===== src/rtl/ps2_key_rx.sv =====
// PS/2 keyboard receiver: synchronizes and filters the raw PS/2 lines,
// deframes 11-bit frames, folds E0/F0 prefixes into flags on the following
// scan code and queues decoded keys in a first-word-fall-through FIFO.
module ps2_key_rx #(
  parameter int FILTER_LEN     = 8,
  parameter int TIMEOUT_CYCLES = 50000,
  parameter int FIFO_DEPTH     = 8
) (
  input  logic                            clk,
  input  logic                            reset_n,
  input  logic                            ps2_clk,
  input  logic                            ps2_data,
  output logic [7:0]                      key_code,
  output logic                            key_ext,
  output logic                            key_break,
  output logic                            key_valid,
  input  logic                            key_ready,
  output logic [$clog2(FIFO_DEPTH+1)-1:0] fifo_count,
  output logic                            parity_err,
  output logic                            frame_err,
  output logic                            overflow
);

  localparam int CNT_W = $clog2(FIFO_DEPTH + 1);
  localparam int PTR_W = $clog2(FIFO_DEPTH);
  localparam int TMR_W = $clog2(TIMEOUT_CYCLES + 1);
  localparam logic [7:0]       FILT_LAST = 8'(FILTER_LEN - 1);
  localparam logic [TMR_W-1:0] TMR_LAST  = TMR_W'(TIMEOUT_CYCLES - 1);
  localparam logic [CNT_W-1:0] CNT_FULL  = CNT_W'(FIFO_DEPTH);

  typedef enum logic [1:0] {
    S_IDLE,
    S_DATA,
    S_PARITY,
    S_STOP
  } state_e;

  // Synchronizer and glitch filter state
  logic       clk_meta_q, clk_sync_q, data_meta_q, data_sync_q;
  logic       filt_q, filt_d, filt_prev_q;
  logic [7:0] filt_cnt_q, filt_cnt_d;
  logic       strobe;

  // Deframer state
  state_e           state_q, state_d;
  logic [7:0]       shift_q, shift_d;
  logic [2:0]       bit_cnt_q, bit_cnt_d;
  logic             parity_q, parity_d;
  logic [TMR_W-1:0] timer_q, timer_d;
  logic             byte_done_q, byte_done_d;
  logic [7:0]       byte_q, byte_d;
  logic             frame_err_q, frame_err_d;
  logic             parity_err_q, parity_err_d;

  // Prefix decoder state
  logic       ext_q, ext_d, brk_q, brk_d;
  logic       push;

  // FIFO state
  logic [9:0]       mem_q [FIFO_DEPTH];
  logic [PTR_W-1:0] wr_ptr_q, wr_ptr_d, rd_ptr_q, rd_ptr_d;
  logic [CNT_W-1:0] count_q, count_d;
  logic             pop, full, wr_en;
  logic [9:0]       head;

  // Two-flop synchronizers; both idle-high like the PS/2 bus
  always_ff @(posedge clk or negedge reset_n) begin
    if (!reset_n) begin
      clk_meta_q  <= 1'b1;
      clk_sync_q  <= 1'b1;
      data_meta_q <= 1'b1;
      data_sync_q <= 1'b1;
    end else begin
      clk_meta_q  <= ps2_clk;
      clk_sync_q  <= clk_meta_q;
      data_meta_q <= ps2_data;
      data_sync_q <= data_meta_q;
    end
  end

  // Filtered clock flips only after FILTER_LEN samples at the opposite level
  always_comb begin
    filt_d     = filt_q;
    filt_cnt_d = '0;
    if (clk_sync_q != filt_q) begin
      if (filt_cnt_q == FILT_LAST) begin
        filt_d = clk_sync_q;
      end else begin
        filt_cnt_d = filt_cnt_q + 8'd1;
      end
    end
  end

  // Filter registers plus the delayed copy used for edge detection
  always_ff @(posedge clk or negedge reset_n) begin
    if (!reset_n) begin
      filt_q      <= 1'b1;
      filt_prev_q <= 1'b1;
      filt_cnt_q  <= '0;
    end else begin
      filt_q      <= filt_d;
      filt_prev_q <= filt_q;
      filt_cnt_q  <= filt_cnt_d;
    end
  end

  assign strobe = filt_prev_q & ~filt_q;

  // Frame FSM: shifts bits on each strobe, checks the frame at the stop bit
  always_comb begin
    state_d      = state_q;
    shift_d      = shift_q;
    bit_cnt_d    = bit_cnt_q;
    parity_d     = parity_q;
    timer_d      = '0;
    byte_done_d  = 1'b0;
    byte_d       = byte_q;
    frame_err_d  = 1'b0;
    parity_err_d = 1'b0;
    if (state_q == S_IDLE) begin
      if (strobe && !data_sync_q) begin
        state_d   = S_DATA;
        shift_d   = '0;
        bit_cnt_d = '0;
      end
    end else if (!strobe && timer_q == TMR_LAST) begin
      frame_err_d = 1'b1;
      state_d     = S_IDLE;
      shift_d     = '0;
      bit_cnt_d   = '0;
      parity_d    = 1'b0;
    end else if (!strobe) begin
      timer_d = timer_q + TMR_W'(1);
    end else begin
      case (state_q)
        S_DATA: begin
          shift_d   = {data_sync_q, shift_q[7:1]};
          bit_cnt_d = bit_cnt_q + 3'd1;
          if (bit_cnt_q == 3'd7) state_d = S_PARITY;
        end
        S_PARITY: begin
          parity_d = data_sync_q;
          state_d  = S_STOP;
        end
        S_STOP: begin
          state_d = S_IDLE;
          if (!data_sync_q) begin
            frame_err_d = 1'b1;
          end else if (!(^{shift_q, parity_q})) begin
            parity_err_d = 1'b1;
          end else begin
            byte_done_d = 1'b1;
            byte_d      = shift_q;
          end
        end
        default: state_d = S_IDLE;
      endcase
    end
  end

  // Frame FSM registers and the registered per-frame results
  always_ff @(posedge clk or negedge reset_n) begin
    if (!reset_n) begin
      state_q      <= S_IDLE;
      shift_q      <= '0;
      bit_cnt_q    <= '0;
      parity_q     <= 1'b0;
      timer_q      <= '0;
      byte_done_q  <= 1'b0;
      byte_q       <= '0;
      frame_err_q  <= 1'b0;
      parity_err_q <= 1'b0;
    end else begin
      state_q      <= state_d;
      shift_q      <= shift_d;
      bit_cnt_q    <= bit_cnt_d;
      parity_q     <= parity_d;
      timer_q      <= timer_d;
      byte_done_q  <= byte_done_d;
      byte_q       <= byte_d;
      frame_err_q  <= frame_err_d;
      parity_err_q <= parity_err_d;
    end
  end

  // Prefix decoder: E0/F0 only arm flags, any other byte is pushed with them
  always_comb begin
    ext_d = ext_q;
    brk_d = brk_q;
    push  = 1'b0;
    if (frame_err_q || parity_err_q) begin
      ext_d = 1'b0;
      brk_d = 1'b0;
    end else if (byte_done_q) begin
      if (byte_q == 8'hE0) begin
        ext_d = 1'b1;
      end else if (byte_q == 8'hF0) begin
        brk_d = 1'b1;
      end else begin
        push  = 1'b1;
        ext_d = 1'b0;
        brk_d = 1'b0;
      end
    end
  end

  // Prefix flag registers
  always_ff @(posedge clk or negedge reset_n) begin
    if (!reset_n) begin
      ext_q <= 1'b0;
      brk_q <= 1'b0;
    end else begin
      ext_q <= ext_d;
      brk_q <= brk_d;
    end
  end

  assign pop   = (count_q != '0) && key_ready;
  assign full  = (count_q == CNT_FULL);
  assign wr_en = push && (!full || pop);

  // FIFO pointer and occupancy update; pointers wrap naturally at power-of-two depth
  always_comb begin
    wr_ptr_d = wr_ptr_q;
    rd_ptr_d = rd_ptr_q;
    count_d  = count_q;
    if (wr_en) wr_ptr_d = wr_ptr_q + PTR_W'(1);
    if (pop)   rd_ptr_d = rd_ptr_q + PTR_W'(1);
    count_d = count_q + CNT_W'(wr_en) - CNT_W'(pop);
  end

  // FIFO control registers
  always_ff @(posedge clk or negedge reset_n) begin
    if (!reset_n) begin
      wr_ptr_q <= '0;
      rd_ptr_q <= '0;
      count_q  <= '0;
    end else begin
      wr_ptr_q <= wr_ptr_d;
      rd_ptr_q <= rd_ptr_d;
      count_q  <= count_d;
    end
  end

  // FIFO storage; contents are masked at the outputs while empty, so no reset
  always_ff @(posedge clk) begin
    if (wr_en) mem_q[wr_ptr_q] <= {ext_q, brk_q, byte_q};
  end

  assign head       = mem_q[rd_ptr_q];
  assign key_valid  = (count_q != '0);
  assign key_code   = key_valid ? head[7:0] : 8'h00;
  assign key_break  = key_valid & head[8];
  assign key_ext    = key_valid & head[9];
  assign fifo_count = count_q;
  assign parity_err = parity_err_q;
  assign frame_err  = frame_err_q;
  assign overflow   = push & full & ~pop;

endmodule


===== config.mk =====
export PLATFORM = ihp-sg13g2
export DESIGN_NAME = ps2_key_rx
export DESIGN_NICKNAME = d
export VERILOG_FILES = /design/src/rtl/ps2_key_rx.sv
export SDC_FILE = /design/constraint.sdc
export NUM_CORES = 1
export LEC_CHECK = 0
export BUFFER_PORTS_ARGS = -buffer_cell sg13g2_buf_2
export CAP_MARGIN = 30
export CORE_MARGIN = 20
export CORE_UTILIZATION = 61
export DETAILED_ROUTE_END_ITERATION = 8
export GPL_TIMING_DRIVEN = 0
export PLACE_DENSITY = 0.82
export SETUP_SLACK_MARGIN = 0.5
export SLEW_MARGIN = 25
export SYNTH_ARGS = -nofsm -noshare
export SYNTH_HDL_FRONTEND = slang
export SYNTH_SLANG_ARGS = --single-unit
export TNS_END_PERCENT = 100

===== constraint.sdc =====
create_clock -name clk -period 1.4 [get_ports clk]
set_input_delay 0.21 -clock clk [delete_from_list [all_inputs] [get_ports clk]]
set_output_delay 0.21 -clock clk [all_outputs]
set_load 0.005 [all_outputs]

===== ihp-sg13g2_excerpts/config.mk =====
# Excerpt of ihp-sg13g2/config.mk
# A value set with ?= is a default, which the design's own settings replace.
export DONT_USE_CELLS += \
sg13g2_lgcp_1 \
sg13g2_sighold \
sg13g2_slgcp_1 \
sg13g2_dfrbp_2
export IO_PLACER_V ?= Metal2
export IO_PLACER_H ?= Metal3
export MIN_ROUTING_LAYER    ?= Metal2
export MAX_ROUTING_LAYER    ?= Metal5

===== ihp-sg13g2_excerpts/tech.lef =====
# Excerpt of ihp-sg13g2/lef/sg13g2_tech.lef
LAYER Metal2
  TYPE ROUTING ;
  DIRECTION VERTICAL ;
  PITCH 0.48 ;
  WIDTH 0.20 ;
END Metal2
LAYER Metal3
  TYPE ROUTING ;
  DIRECTION HORIZONTAL ;
  PITCH 0.42 ;
  WIDTH 0.20 ;
END Metal3
LAYER Metal4
  TYPE ROUTING ;
  DIRECTION VERTICAL ;
  PITCH 0.48 ;
  WIDTH 0.20 ;
END Metal4
LAYER Metal5
  TYPE ROUTING ;
  DIRECTION HORIZONTAL ;
  PITCH 0.42 ;
  WIDTH 0.20 ;
END Metal5
# Excerpt of ihp-sg13g2/lef/sg13g2_stdcell.lef
SITE CoreSite
  CLASS CORE ;
  SIZE 0.48 BY 3.78 ;
END CoreSite

===== ihp-sg13g2_excerpts/setRC.tcl =====
# Excerpt of ihp-sg13g2/setRC.tcl
# Resistance in kohm and capacitance in pF, per um of wire. Final timing uses extracted values instead.
set_layer_rc -layer Metal2 -resistance 2.53519E-03 -capacitance 1.69121E-04
set_layer_rc -layer Metal3 -resistance 1.54329E-03 -capacitance 1.82832E-04
set_layer_rc -layer Metal4 -resistance 6.31424E-04 -capacitance 1.66454E-04
set_layer_rc -layer Metal5 -resistance 6.84051E-04 -capacitance 8.57431E-05
set_wire_rc -signal -resistance 2.07259E-03 -capacitance 1.73072E-04
set_wire_rc -clock -resistance 2.48603E-03 -capacitance 1.44812E-04

===== ihp-sg13g2_excerpts/cells.lib =====
/* Excerpt of the cell library that the flow read, with its values unchanged. It holds, for a
   selection of cell families, the type with the most total area after synthesis of run 1. It also
   covers part of the worst setup path after synthesis of run 1. Delay tables are given for some
   arcs of that path. Of an arc's conditions, only those that set its delay on the path are kept.
   Further tables are examples, with their first few index points only. Everything else is left out.
   */
/* ihp-sg13g2/lib/sg13g2_stdcell_typ_1p20V_25C.lib */
library (sg13g2_stdcell_typ_1p20V_25C) {
  delay_model : table_lookup;
  capacitive_load_unit (1,pf);
  leakage_power_unit : "1pW";
  time_unit : "1ns";
  voltage_unit : "1V";
  nom_temperature : 25;
  nom_voltage : 1.2;
  operating_conditions (sg13g2_stdcell_typ_1p20V_25C) {
    process : 1;
    temperature : 25;
    voltage : 1.2;
  }
  lu_table_template (TIMING_DELAY_7x7ds1) {
    variable_1 : input_net_transition;
    variable_2 : total_output_net_capacitance;
  }
  power_lut_template (passive_POWER_7x1ds1) {
    variable_1 : input_transition_time;
  }
  cell (sg13g2_buf_4) {
    area : 14.5152;
    pin (X) {
      direction : "output";
      function : "A";
      timing () {
        related_pin : "A";
        timing_sense : positive_unate;
        timing_type : combinational;
        cell_rise (TIMING_DELAY_7x7ds1) {
          index_1 ("0.0186, 0.0966, 0.174, 0.3294, 0.6408, 1.263, 2.5074");
          index_2 ("0.001, 0.0936, 0.156, 0.2592, 0.432, 0.72, 1.2");
          values ( \
            "0.0708627, 0.146472, 0.190494, 0.262318, 0.382614, 0.582578, 0.915767", \
            "0.112562, 0.189354, 0.233147, 0.305124, 0.425221, 0.625319, 0.958699", \
            "0.142069, 0.221334, 0.264958, 0.336668, 0.456993, 0.657009, 0.989728", \
            "0.186016, 0.270647, 0.313167, 0.384914, 0.504516, 0.704125, 1.03711", \
            "0.250398, 0.343617, 0.387176, 0.458528, 0.576566, 0.774763, 1.10751", \
            "0.343592, 0.452729, 0.497676, 0.567669, 0.685707, 0.882699, 1.21466", \
            "0.476174, 0.609273, 0.659483, 0.731131, 0.84833, 1.04444, 1.3752" \
          );
        }
      }
    }
    pin (A) {
      direction : "input";
      capacitance : 0.00370215;
      rise_capacitance : 0.0038592;
      fall_capacitance : 0.00354511;
    }
  }
  cell (sg13g2_dfrbpq_1) {
    area : 48.9888;
    cell_leakage_power : 510.516;
    pin (Q) {
      direction : "output";
      function : "IQ";
      timing () {
        related_pin : "CLK";
        timing_sense : non_unate;
        timing_type : rising_edge;
        cell_fall (TIMING_DELAY_7x7ds1) {
          index_1 ("0.0186, 0.0966, 0.174, 0.3294, 0.6408, 1.263, 2.5074");
          index_2 ("0.001, 0.0234, 0.039, 0.0648, 0.108, 0.18, 0.3");
          values ( \
            "0.154285, 0.209118, 0.243731, 0.300859, 0.396453, 0.555453, 0.820278", \
            "0.191894, 0.246853, 0.281603, 0.338701, 0.434144, 0.593605, 0.857955", \
            "0.217177, 0.272107, 0.306819, 0.363899, 0.459339, 0.618299, 0.883161", \
            "0.253708, 0.308658, 0.343414, 0.400468, 0.495945, 0.654813, 0.919667", \
            "0.304544, 0.359502, 0.394272, 0.451322, 0.546755, 0.705678, 0.97054", \
            "0.373717, 0.428682, 0.463415, 0.520528, 0.615938, 0.774976, 1.03977", \
            "0.460282, 0.51517, 0.549932, 0.607023, 0.702482, 0.861511, 1.12629" \
          );
        }
      }
    }
    pin (CLK) {
      direction : "input";
      capacitance : 0.00276968;
      rise_capacitance : 0.00296935;
      fall_capacitance : 0.00253673;
      internal_power () {
        rise_power (passive_POWER_7x1ds1) {
          index_1 ("0.0186, 0.0966");
          values ( \
            "0.0110468, 0.0106605" \
          );
        }
      }
    }
    pin (D) {
      direction : "input";
      capacitance : 0.00141962;
      rise_capacitance : 0.00140953;
      fall_capacitance : 0.00142972;
    }
    pin (RESET_B) {
      direction : "input";
      capacitance : 0.00508666;
      rise_capacitance : 0.00509659;
      fall_capacitance : 0.00507838;
    }
    ff (IQ,IQN) {
      clear : "RESET_B'";
      clocked_on : "CLK";
      next_state : "D";
    }
  }
  cell (sg13g2_mux2_1) {
    area : 18.144;
    cell_leakage_power : 246.339;
    pin (X) {
      direction : "output";
      function : "(!S*A0)+(S*A1)";
      timing () {
        related_pin : "S";
        timing_sense : negative_unate;
        timing_type : combinational;
        when : "(A0 * !A1)";
        cell_fall (TIMING_DELAY_7x7ds1) {
          index_1 ("0.0186, 0.0966, 0.174, 0.3294, 0.6408, 1.263, 2.5074");
          index_2 ("0.001, 0.0234, 0.039, 0.0648, 0.108, 0.18, 0.3");
          values ( \
            "0.138607, 0.204684, 0.240811, 0.299048, 0.395457, 0.555442, 0.821987", \
            "0.171992, 0.237997, 0.274246, 0.332492, 0.428918, 0.58914, 0.855724", \
            "0.193266, 0.259153, 0.295551, 0.353757, 0.450214, 0.610351, 0.876965", \
            "0.223782, 0.289763, 0.326061, 0.384371, 0.480781, 0.640974, 0.90745", \
            "0.268417, 0.334422, 0.370815, 0.429111, 0.525507, 0.685743, 0.952196", \
            "0.330238, 0.396961, 0.433315, 0.491585, 0.588106, 0.748273, 1.01484", \
            "0.412935, 0.481315, 0.517845, 0.576458, 0.672935, 0.833431, 1.0999" \
          );
        }
      }
    }
    pin (A0) {
      direction : "input";
      capacitance : 0.00278055;
      rise_capacitance : 0.00282301;
      fall_capacitance : 0.00273808;
    }
    pin (A1) {
      direction : "input";
      capacitance : 0.00288461;
      rise_capacitance : 0.0029269;
      fall_capacitance : 0.00284232;
    }
    pin (S) {
      direction : "input";
      capacitance : 0.00505031;
      rise_capacitance : 0.00509659;
      fall_capacitance : 0.00500403;
    }
  }
  cell (sg13g2_nand2_1) {
    area : 7.2576;
    cell_leakage_power : 81.2456;
    pin (Y) {
      direction : "output";
      function : "!(A*B)";
    }
    pin (A) {
      direction : "input";
      capacitance : 0.00288593;
      rise_capacitance : 0.00292764;
      fall_capacitance : 0.00284422;
    }
    pin (B) {
      direction : "input";
      capacitance : 0.00297812;
      rise_capacitance : 0.00309603;
      fall_capacitance : 0.0028602;
    }
  }
  cell (sg13g2_xnor2_1) {
    area : 14.5152;
    cell_leakage_power : 194.767;
    pin (Y) {
      direction : "output";
      function : "!(A^B)";
    }
    pin (A) {
      direction : "input";
      capacitance : 0.00562179;
      rise_capacitance : 0.00565498;
      fall_capacitance : 0.0055886;
    }
    pin (B) {
      direction : "input";
      capacitance : 0.00508831;
      rise_capacitance : 0.00510961;
      fall_capacitance : 0.00506701;
    }
  }
}

After elaboration in Yosys (flattened, before gate mapping)
Memories as Yosys holds them, arrays and structs flattened.
Cells that the tools add are included.
{"block": "totals", "n_memories": 1, "elab_cells": 132, "input_bits": 5, "ram_bits": 80, "out_inout_bits": 18, "ff_bits": 67}
{"memory": "mem_q", "words": 8, "width": 10, "read_ports": 1, "rd_ports_with_merged_regs": 0, "write_ports": 1, "line_no": "60", "source": "logic [9:0] mem_q [FIFO_DEPTH];"}
{"block": "classes", "bitwise": 9, "n_eq_ne": 14, "addsub": 7, "n_reduce_logical": 24, "n_mux": 56}
{"op": "$mux 8", "n": 8}
{"op": "$mux 16", "n": 3}
{"op": "$mux 1", "n": 34}
{"op": "$add 16x1->16 const B", "n": 1}
{"op": "$eq 16x16->1 const B", "n": 1}
{"op": "$eq 8x8->1 const B", "n": 2}
{"op": "$mux 3", "n": 5}
{"op": "$mux 2", "n": 5}
{"op": "$add 3x1->3 const B", "n": 3}
{"op": "$reduce_and 3->1", "n": 3}
{"op": "$reduce_xor 9->1", "n": 1}
{"op": "$add 8x1->8 const B", "n": 1}
{"op": "$eq 8x3->1 const B", "n": 1}
{"op": "$reduce_and 2->1", "n": 3}
{"op": "$reduce_and 6->1", "n": 1}
{"op": "$reduce_bool 2->1", "n": 3}
{"op": "$reduce_bool 3->1", "n": 2}
{"op": "$and 1x1->1", "n": 5}
{"op": "$add 4x1->4", "n": 1}
{"op": "$eq 2x2->1 const B", "n": 2}
{"op": "$eq 4x4->1 const B", "n": 1}
{"op": "$logic_and 1x1->1", "n": 4}
{"op": "$ne 4x4->1 const B", "n": 1}
{"op": "$not 1->1", "n": 4}
{"op": "12 further kinds", "n": 15}

Logic depth before layout (Yosys ltp)
Gate-level depths: netlist of run 1.
{"block": "depth", "depth_word": 8, "ltp_mapped": 9, "depth_no_buf": 6}

Worst setup path before layout of run 1
OpenSTA, ideal clock, no wires.
{"block": "synth_path", "path_type": "reg2reg", "startpoint": "register byte_q[2]", "endpoint": "memory mem_q[3][7]", "path_slack_ns": 0.189, "setup_ns": 0.122, "stages_incl_launch_ff": 10, "arrival_time_ns": 1.089, "t_required_ns": 1.278, "path_cell_list": "dfrbpq_1 -> buf_16 -> nor3_2 -> nand4_1 -> buf_4 -> nand4_1 -> buf_4 -> nand2b_2 -> buf_8 -> mux2_1"}
{"block": "synth_via", "elab_chain_cells": 8, "elab_cells_between_ends": 9, "cone_classes": "eq/ne (2); mux (6); reduce/logical (1)"}
{"item": "start, declared", "line_no": "51", "source": "logic [7:0] byte_q, byte_d;"}
{"item": "start signal, assigned", "line_no": "180", "source": "byte_q <= byte_d;"}
{"item": "$eq 8x8->1", "line_no": "197", "source": "end else if (byte_q == 8'hF0) begin"}
{"item": "$mux 1", "line_no": "197"}
{"item": "$mux 1 (*)", "line_no": "195", "source": "if (byte_q == 8'hE0) begin"}
{"item": "$mux 1 (*)", "line_no": "194", "source": "end else if (byte_done_q) begin"}
{"item": "$mux 1 (*)", "line_no": "191", "source": "if (frame_err_q || parity_err_q) begin"}
{"item": "$logic_and 1x1->1 (*)", "line_no": "220", "source": "assign wr_en = push && (!full || pop);"}
{"item": "$mux 1 (*)", "line_no": "247", "source": "if (wr_en) mem_q[wr_ptr_q] <= {ext_q, brk_q, byte_q};"}
{"item": "$mux 1 (implied by the code) (*)", "line_no": "247"}
{"item": "end, declared", "line_no": "60"}
Mark *: on every way between the ends. The rest lies on a longest branch, timed or not.

Final worst setup path of run 1
{"block": "layout_path", "startpoint": "register byte_q[6]", "endpoint": "memory mem_q[0][8]"}
Same word-level chain as after synthesis.

Cells and area after synthesis of run 1, for the excerpt's cell types
{"lib_cell": "dfrbpq_1", "n": 147, "area_um2": 7201.4}
{"lib_cell": "mux2_1", "n": 90, "area_um2": 1633.0}
{"lib_cell": "xnor2_1", "n": 28, "area_um2": 406.4}
{"lib_cell": "nand2_1", "n": 39, "area_um2": 283.0}
{"lib_cell": "buf_4", "n": 8, "area_um2": 116.1}
{"lib_cell": "types not in the excerpt (29)", "n": 259, "area_um2": 3124.4}
{"lib_cell": "total", "n": 571, "area_um2": 12764.3}

Cell delays on the worst setup path before layout of run 1
OpenSTA, ideal clock, no wires.
{"block": "synth_launch", "path_type": "reg2reg", "launch_clock_arrival_ns": 0.0000}
{"lib_cell": "dfrbpq_1", "arc": "CLK -> Q", "edge_in_out": "rise -> fall", "in_slew_ns": 0.0000, "fanout": 1, "load_pF": 0.0168, "cell_delay_ns": 0.1839, "out_arrival_ns": 0.1839}
{"lib_cell": "buf_16", "arc": "A -> X", "edge_in_out": "fall -> fall", "in_slew_ns": 0.0597, "fanout": 10, "load_pF": 0.0308, "cell_delay_ns": 0.0880, "out_arrival_ns": 0.2719}
{"lib_cell": "nor3_2", "arc": "A -> Y", "edge_in_out": "fall -> rise", "in_slew_ns": 0.0231, "fanout": 2, "load_pF": 0.0057, "cell_delay_ns": 0.0922, "out_arrival_ns": 0.3640}
{"lib_cell": "nand4_1", "arc": "D -> Y", "edge_in_out": "rise -> fall", "in_slew_ns": 0.0723, "fanout": 1, "load_pF": 0.0036, "cell_delay_ns": 0.1212, "out_arrival_ns": 0.4853}
{"lib_cell": "buf_4", "arc": "A -> X", "edge_in_out": "fall -> fall", "in_slew_ns": 0.0798, "fanout": 9, "load_pF": 0.0258, "cell_delay_ns": 0.1092, "out_arrival_ns": 0.5944}
{"lib_cell": "nand4_1", "arc": "B -> Y", "edge_in_out": "fall -> rise", "in_slew_ns": 0.0362, "fanout": 1, "load_pF": 0.0039, "cell_delay_ns": 0.0462, "out_arrival_ns": 0.6407}
{"lib_cell": "buf_4", "arc": "A -> X", "edge_in_out": "rise -> rise", "in_slew_ns": 0.0522, "fanout": 6, "load_pF": 0.0281, "cell_delay_ns": 0.1111, "out_arrival_ns": 0.7518}
{"lib_cell": "nand2b_2", "arc": "A_N -> Y", "edge_in_out": "rise -> rise", "in_slew_ns": 0.0460, "fanout": 2, "load_pF": 0.0138, "cell_delay_ns": 0.1009, "out_arrival_ns": 0.8527}
{"lib_cell": "buf_8", "arc": "A -> X", "edge_in_out": "rise -> rise", "in_slew_ns": 0.0464, "fanout": 10, "load_pF": 0.0488, "cell_delay_ns": 0.0882, "out_arrival_ns": 0.9408}
{"lib_cell": "mux2_1", "arc": "S -> X", "edge_in_out": "rise -> fall", "in_slew_ns": 0.0386, "fanout": 1, "load_pF": 0.0014, "cell_delay_ns": 0.1484, "out_arrival_ns": 1.0893}
{"block": "synth_capture", "arrival_time_ns": 1.0893, "t_required_ns": 1.2778, "path_slack_ns": 0.1885}

==> results.cfg, run 1 <==
[clocking]
cts_sinks = 147
cts_buffers = 49
htree_levels = 5
cts_root_buffer = buf_8
clkLatencyLatePin_ps = 370
cts_tree = done
clkTransAtPathRegs_ps = 30
cts_buffer_depth = 3

[sta]
min_period_ps = 1614
setup_ws_ps = -213.7
fin_crit_sh_pct = 115.3
fmax_ghz = 0.6197
drv_fanout = 1
drv_slew = 0
hold_violations = 0
finClkSkew_ps = 13.98
rsz0062_at_grt = true
setup_viol = 96
relSlewSlack_pct = 85.94
tightest_slew_ps = 352.5

[floorplan]
rows = 37
die_x_um = 184.7
io_pins = 23
nWellTaps = 0
die_area_um2 = 34100
chipHeight_um = 184.7
core_um2 = 20210
start_util_pct = 63.17

[power_and_ir_drop]
powerDensity_nw_per_um2 = 843.2
power.leakage_nw = 336.3
vdd_drop_max_mv = 6.799

[setup_path]
critPathKind = reg -> reg
path_cells = buf_8 > buf_16 > nor2b_2 > buf_1 > and4_1 > nor4_2 > buf_1 > nand3_1 > buf_4 > buf_16 > mux2_1
crit_fanout = 8
start_kind = flop
crit_buf_inv = 6
end_kind = flop
max_stage_delay_ps = 210
critical_path.top_delay_family = buffers and inverters
worstPathArrival_ps = 1850
critPathSlowestCell = nor4_2
required_ps = 1640

[yosys]
ys_types = 34
ys_ff_latch = 147
ys_top_cells_by_count = dfrbpq_1 (147), mux2_1 (90), nand2_1 (39), nor2_1 (39), xnor2_1 (28)
synth.avg_cell_area_um2 = 22.35
synth_largest_area_cell = dfrbpq_1
yosysWarnings = 1
yosysTopAreaCellShare_pct = 56.42
ys.flop_type = dfrbpq_1
synth.area.top_cells = dfrbpq_1 (56%), mux2_1 (13%), mux4_1 (6.0%)
synth_seq_area_share_pct = 56.42
synth_area_um2 = 12760
syn-instance-count = 571
yosysMostFrequentCell = dfrbpq_1

[drt]
wl_metal3_mm = 12.89
drc = 0
via_per_inst = 7.001
first_pass_iters = 4
wl_mm = 36.31
vias = 6252
drt_iter0_markers = 610
wl_metal4_mm = 4.374
ant_nets = 0
wl_per_cell_um = 40.66
wl_metal2_mm = 19.02

[outcome]
status = finished with violations
violations = fanout limit, setup timing

[global_route]
overflow = 0
grt_max_degree = 17
antenna_found_initial = 0
grt_usage_pct = 11.84
grt_pass1_wl_mm = 44.45
first_global_vias = 5675

[placement]
port-buffer-count = 21
gp_congestion = 0.4711
dpl.hpwl_mm = 15.53
place_ws_ps = -618.6

[layout]
num_antenna_cells = 0
area_growth_pct = 47.05
drive_gt1_share_pct = 33.37
finalNetCount = 886
post-route-util_pct = 92.89

[hold_path]
min_path_type = in -> reg

[flow_run]
maxCapViolCount = 0
[registers in the layout, indices dropped and copies added, names as in the netlist, 4 cells and up]
signal / count
byte_q: 8
fifo_count: 4
filt_cnt_q: 8
mem_q: 80
shift_q: 8
timer_q: 16
[power breakdown]
part           switching (mW)  total, mW  internal [mW]
Clock                    1.69       5.12           3.42
Combinational            1.70       4.25           2.55
Sequential              0.227       6.46           6.24
Total                    3.62       15.8           12.2
[routing by layer]
metal	up-vias	track usage [%]	part of all wire, %
Metal1	2665	-	-
Metal2	3073	33.29	52
Metal3	508	15.28	36
Metal4	6	1.103	12
Metal5	-	0	0.063
[through the flow]
step | hold slack [ps] | cell area, µm² | TNS [ps] | total power, mW | instances
2_1_floorplan | 183.6 | 13640 | 0 | 8.237 | 650
3_3_place_gp | 184.4 | 13830 | 0 | 8.620 | 671
3_5_place_dp | 186.6 | 14160 | -29650 | 8.816 | 716
4_1_cts | 31.81 | 17800 | -2644 | 14.45 | 854
5_1_grt | 47.54 | 18770 | -18680 | 16.17 | 893
6_report | 54.44 | 18770 | -13950 | 15.83 | 893
[worst min-delay path: stages]
cell	delay, ps
buf_16	60
nand3_1	50
xnor2_1	60
[area by class of cell]
cell class | count | area (µm²)
clock inverter | 13 | 70.76
multi-input combinational | 353 | 5147
buffer | 46 | 930.8
inverter | 24 | 137.9
clock buffer | 50 | 1511
sequential | 147 | 7245
fill | 361 | 1437
timing repair buffer | 180 | 3146
tie | 80 | 580.6
[path summary, 6_finish.rpt]
path | startpoint | to | slack (ps) | cells after the start
min | key_ready | rd_ptr_q[1] | 50 | 3
max | byte_q[6] | mem_q[0][8] | -210 | 11
max in group asynchronous | reset_n | filt_cnt_q[3] | 490 | 6
min reg2reg | data_meta_q | data_sync_q | 200 | 0
min in group asynchronous | reset_n | byte_q[3] | 340 | 3
max reg2reg | byte_q[6] | mem_q[0][8] | -210 | 11
[cell usage in the layout, fill, tap and decap left out, types with 2 or more instances in the layout]
cell / synthesis / layout
a21o_1: 5 / 5
a21oi_1: 23 / 5
a21oi_2: 0 / 18
and2_1: 4 / 4
and3_1: 2 / 2
and4_1: 5 / 5
buf_1: 18 / 81
buf_16: 3 / 53
buf_2: 12 / 44
buf_4: 8 / 11
buf_8: 5 / 85
dfrbpq_1: 147 / 123
dfrbpq_2: 0 / 24
dlygate4sd3_1: 0 / 2
inv_1: 24 / 35
mux2_1: 90 / 89
mux2_2: 1 / 2
mux4_1: 20 / 20
nand2_1: 39 / 17
nand2_2: 0 / 22
nand2b_1: 14 / 14
nand3_1: 14 / 14
nand4_1: 7 / 7
nor2_1: 39 / 23
nor2_2: 2 / 18
nor2b_1: 3 / 2
nor2b_2: 2 / 3
nor3_1: 10 / 5
nor3_2: 4 / 9
nor4_1: 7 / 2
nor4_2: 1 / 6
o21ai_1: 17 / 17
or2_1: 4 / 4
tiehi: 1 / 80
xnor2_1: 28 / 28
xor2_1: 10 / 10
[kinds of logic after synthesis]
| group | synth area share, % |
|---|---|
| and+or+nand+nor | 11.14 |
| other | 0.05686 |
| muxes | 18.92 |
| xor gates and xnor gates | 4.321 |
| AOI/OAI and AO/OA | 3.340 |
| buffers and inverters | 5.800 |
| DFF | 56.42 |
[repair_timing]
| action | in CTS | in global routing |
|---|---|---|
| hold buffers | 2 | 0 |
| hold endpoints to repair | 2 | 0 |
| pin swaps | 47 | 36 |
| setup buffers | 73 | 39 |
| resized for setup | 198 | 73 |
| setup endpoints to repair | 161 | 163 |
Power figures use the tool's default switching activity.
==> run 2: changes to the inputs <==
SKIP_LAST_GASP = 1   (was not set)
==> results.cfg, run 2 (synthesis gave the netlist of run 1 again) <==
[sta]
drv_fanout = 1
hold_violations = 0
fin_crit_sh_pct = 120.5
setup_viol = 100
drv_slew = 0
tightest_slew_ps = 328.7
relSlewSlack_pct = 86.89
fmax_ghz = 0.5927
min_period_ps = 1687
tns_ps = -17020
rsz0062_at_grt = true
finClkSkew_ps = 12.97
setup_ws_ps = -287.2

[clocking]
cts_buffers = 49
cts_root_buffer = buf_8
clkLatencyLatePin_ps = 380
cts_buffer_depth = 3
cts_sinks = 147
cts_tree = done
clkTransAtPathRegs_ps = 30
htree_levels = 5

[layout]
mostFrequentLayoutCells = dfrbpq_1 (122), buf_1 (90), mux2_1 (89), buf_8 (88), tiehi (80)
area_growth_pct = 44.82
final_cells = 897
num_antenna_cells = 0
reg.largest.list = mem_q: 80 flops, timer_q: 16 flops
drive_gt1_share_pct = 32.44
finalNetCount = 890
largest_register = mem_q
largest_reg_flops = 80
layout_commonest_cell = dfrbpq_1

[setup_path]
worstPathArrival_ps = 1920
max_stage_delay_ps = 210
critical_path.top_delay_family = buffers and inverters
critPathSlowestCell = dfrbpq_2
crit_cells = 12
critPathKind = reg -> reg
start_kind = flop
crit_buf_inv = 7
rrSetupSlack_ps = -290
r2r_start = byte_q[2]
reg2reg_depth = 12
end_kind = flop
path_cells = buf_16 > buf_16 > nor3_2 > buf_2 > buf_1 > and4_1 > nor4_2 > buf_1 > nand3_1 > buf_4 > buf_16 > mux2_1
worst_path_most_repeated_cell = buf_16
required_ps = 1640
crit_fanout = 8
endpoint = mem_q[0][9]
worstSetupStartpoint = byte_q[2]
r2r_end = mem_q[0][9]

[floorplan]
io_pins = 23
chipHeight_um = 184.7
die_x_um = 184.7
core_um2 = 20210
die_area_um2 = 34100
nWellTaps = 0
rows = 37
start_util_pct = 63.17

[power_and_ir_drop]
power.leakage_nw = 341.8
vdd_drop_max_mv = 8.554
powerDensity_nw_per_um2 = 832.7
total_power_mw = 15.39

[drt]
wl_metal4_mm = 4.460
wl_metal3_mm = 12.58
vias = 6310
wl_metal2_mm = 19.29
wl_per_cell_um = 40.55
drt_iter0_markers = 648
drc = 0
ant_nets = 0
wl_mm = 36.38
via_per_inst = 7.035
first_pass_iters = 4

[outcome]
violations = fanout limit, setup timing
status = finished with violations

[global_route]
overflow = 0
first_global_vias = 5725
grt_max_degree = 17
grt_usage_pct = 12.21
grt_pass1_wl_mm = 45.58
antenna_found_initial = 0

[hold_path]
whs_path_depth = 3
min_path_type = in -> reg

[placement]
port-buffer-count = 21
dpl.hpwl_mm = 15.53
place_ws_ps = -618.6
dp.cells = 716
gp_congestion = 0.4711

[flow_run]
maxCapViolCount = 0
## run 2: per-layer routing
metal | up-vias | share of wire, % | global-route usage (%)
Metal1 | 2672 | - | -
Metal2 | 3126 | 53 | 34.78
Metal3 | 504 | 35 | 15.31
Metal4 | 8 | 12 | 1.262
Metal5 | - | 0.12 | 0
## run 2: metrics by stage
| stage | cell area, µm² | util [%] | hold slack (ps) |
|---|---|---|---|
| 6_report | 18490 | 91.48 | 71.85 |
| 3_3_place_gp | 13830 | 68.45 | 184.4 |
| 2_1_floorplan | 13640 | - | 183.6 |
| 4_1_cts | 17720 | 87.71 | 31.81 |
| 5_1_grt | 18490 | 91.48 | 79.47 |
| 3_5_place_dp | 14160 | 70.06 | 186.6 |
## run 2: where the power goes
group,switching (mW),internal (mW)
registers,0.199,6.23
clock network,1.73,3.43
logic,1.66,2.15
## run 2: worst register-to-register path, delay by kind of cell (launching register included)
kind | cells | stage delay (ps)
DFF | 1 | 210
buffers and inverters | 7 | 660
muxes | 1 | 170
and+or+nand+nor | 4 | 490
## run 2: worst min path at each step
stage               startpoint          end  slack (ps)
floorplan           clk_meta_q   clk_sync_q         180
global placement    clk_meta_q   clk_sync_q         180
detailed placement  clk_meta_q   clk_sync_q         190
CTS                  key_ready  rd_ptr_q[2]          30
global route         key_ready  rd_ptr_q[1]          80
finish               key_ready  rd_ptr_q[1]          70
## run 2: what timing repair did
item,in CTS,in global routing
pin swaps,44,42
gates cloned,0,0
setup endpoints to repair,161,164
hold buffers,2,0
resized for setup,187,66
setup buffers,73,43
hold endpoints to repair,2,0
## run 2: area by class of cell
type	instances	area, µm²
Sequential cell	147	7247
Multi-Input combinational cell	353	5135
Timing Repair Buffer	184	2867
Fill cell	400	1722
Clock buffer	50	1511
Buffer	46	936.2
Tie cell	80	580.6
Inverter	24	137.9
Clock inverter	13	70.76
==> run 3: changes to the inputs <==
PLACE_DENSITY = 0.88   (was 0.82)
==> results.cfg, run 3 (synthesis gave the netlist of run 1 again) <==
[outcome]
status = finished with violations
violations = fanout limit, setup timing

[placement]
place_ws_ps = -611.8
port-buffer-count = 21
gp_congestion = 0.4685
dpl.hpwl_mm = 15.59

[floorplan]
core_um2 = 20210
start_util_pct = 63.17
die_area_um2 = 34100
chipHeight_um = 184.7
io_pins = 23
rows = 37
nWellTaps = 0
die_x_um = 184.7

[drt]
wl_metal2_mm = 18.98
wl_per_cell_um = 40.88
wl_mm = 35.73
ant_nets = 0
via_per_inst = 7.085
drc = 0
wl_metal4_mm = 4.086
wl_metal3_mm = 12.63
vias = 6192
first_pass_iters = 5
drt_iter0_markers = 747

[setup_path]
rrSetupSlack_ps = -430
required_ps = 1660
end_kind = flop
r2r_end = mem_q[3][0]
critPathKind = reg -> reg
r2r_start = byte_q[0]
start_kind = flop
crit_fanout = 6
worstPathArrival_ps = 2090
reg2reg_depth = 12

[sta]
rsz0062_at_grt = true
setup_viol = 99
min_period_ps = 1826
relSlewSlack_pct = 87.48
drv_slew = 0
fin_crit_sh_pct = 130.4
finClkSkew_ps = 20.48
setup_ws_ps = -425.7
hold_violations = 0
tightest_slew_ps = 313.9
drv_fanout = 1
fmax_ghz = 0.5477

[layout]
largest_reg_flops = 80
largest_register = mem_q
mostFrequentLayoutCells = dfrbpq_1 (119), mux2_1 (90), buf_8 (81), buf_1 (81), tiehi (80)
reg.largest.list = mem_q: 80 flops, timer_q: 16 flops
drive_gt1_share_pct = 30.89
n_fill_cell = 431
area_growth_pct = 41.41
finalNetCount = 867
num_antenna_cells = 0
layout_commonest_cell = dfrbpq_1

[flow_run]
maxCapViolCount = 0

[hold_path]
holdCritStartpoint = key_ready
min_path_type = in -> reg
min_to = rd_ptr_q[1]
whs_path_depth = 3

[global_route]
grt_pass1_wl_mm = 46.04
overflow = 0
first_global_vias = 5816
grt_max_degree = 17
grt_usage_pct = 12.39
antenna_found_initial = 0

[power_and_ir_drop]
total_power_mw = 15.20
power.leakage_nw = 356.8
powerDensity_nw_per_um2 = 842.1
vdd_drop_max_mv = 10.91

[clocking]
cts_root_buffer = buf_8
cts_tree = done
clkTransAtPathRegs_ps = 30
cts_buffers = 49
cts_buffer_depth = 3
htree_levels = 5
cts_sinks = 147
clkLatencyLatePin_ps = 380
run 3: cell types whose count changed in the layout (fill, tap and decap cells not counted), moves of 6 or more:
cell,change
a21oi_1,+6
a21oi_2,-6
buf_1,-9
buf_8,-7
run 3: through the flow:
stage	hold WS (ps)	setup TNS (ps)	utilization (%)	instance area (µm²)	std cells
after floorplan	183.6	0	-	13640	650
after global placement	189.1	0	68.45	13830	671
after detailed placement	190.0	-29460	70.03	14150	715
after CTS	51.44	-3892	86.44	17470	847
after global routing	48.45	-33020	89.32	18050	874
final	60.27	-27020	89.32	18050	874
run 3: where the power goes:
group / internal (mW) / switching, mW / total (mW)
combinational: 2.04 / 1.56 / 3.60
clock: 3.43 / 1.71 / 5.14
sequential: 6.24 / 0.228 / 6.47
run 3: layout make-up:
type | instances | area, µm² | area share (%)
Sequential cell | 147 | 7252 | 40.18
Multi-Input combinational cell | 353 | 5098 | 28.25
Timing Repair Buffer | 161 | 2449 | 13.57
Clock buffer | 50 | 1511 | 8.374
Buffer | 46 | 950.7 | 5.267
Tie cell | 80 | 580.6 | 3.217
Inverter | 24 | 136.1 | 0.7539
Clock inverter | 13 | 70.76 | 0.3920
run 3: critical path: stages (launching register included):
cell	delay (ps)
dfrbpq_2	200
buf_16	80
buf_16	70
nor3_2	130
nand4_1	300
buf_4	170
buf_8	80
nand4_1	60
buf_4	150
nand2b_2	110
buf_2	90
buf_8	70
mux2_2	170
run 3: how the worst max path moves through the flow:
| stage | startpoint | end | slack, ps | cells past startpoint |
|---|---|---|---|---|
| 2_1_floorplan | byte_q[6] | mem_q[3][7] | 220 | 9 |
| 3_3_place_gp | byte_q[6] | mem_q[3][7] | 100 | 9 |
| 3_5_place_dp | byte_q[6] | mem_q[3][6] | -610 | 12 |
| 4_1_cts | byte_q[2] | overflow | -110 | 9 |
| 5_1_grt | byte_q[0] | mem_q[3][8] | -510 | 12 |
| 6_report | byte_q[0] | mem_q[3][0] | -430 | 12 |
run 3: routing by layer:
layer,track usage (%),share of wire [%],vias up
Metal1,-,-,2620
Metal2,34.05,53,3118
Metal3,16.01,35,446
Metal4,1.886,11,8
Metal5,0,0.067,-
run 3: repair_timing:
item,CTS,global route
gates cloned,0,0
pin swaps,40,35
hold buffers,2,0
setup buffers,67,27
setup endpoints to repair,147,155
resized for setup,167,50
hold endpoints to repair,2,0
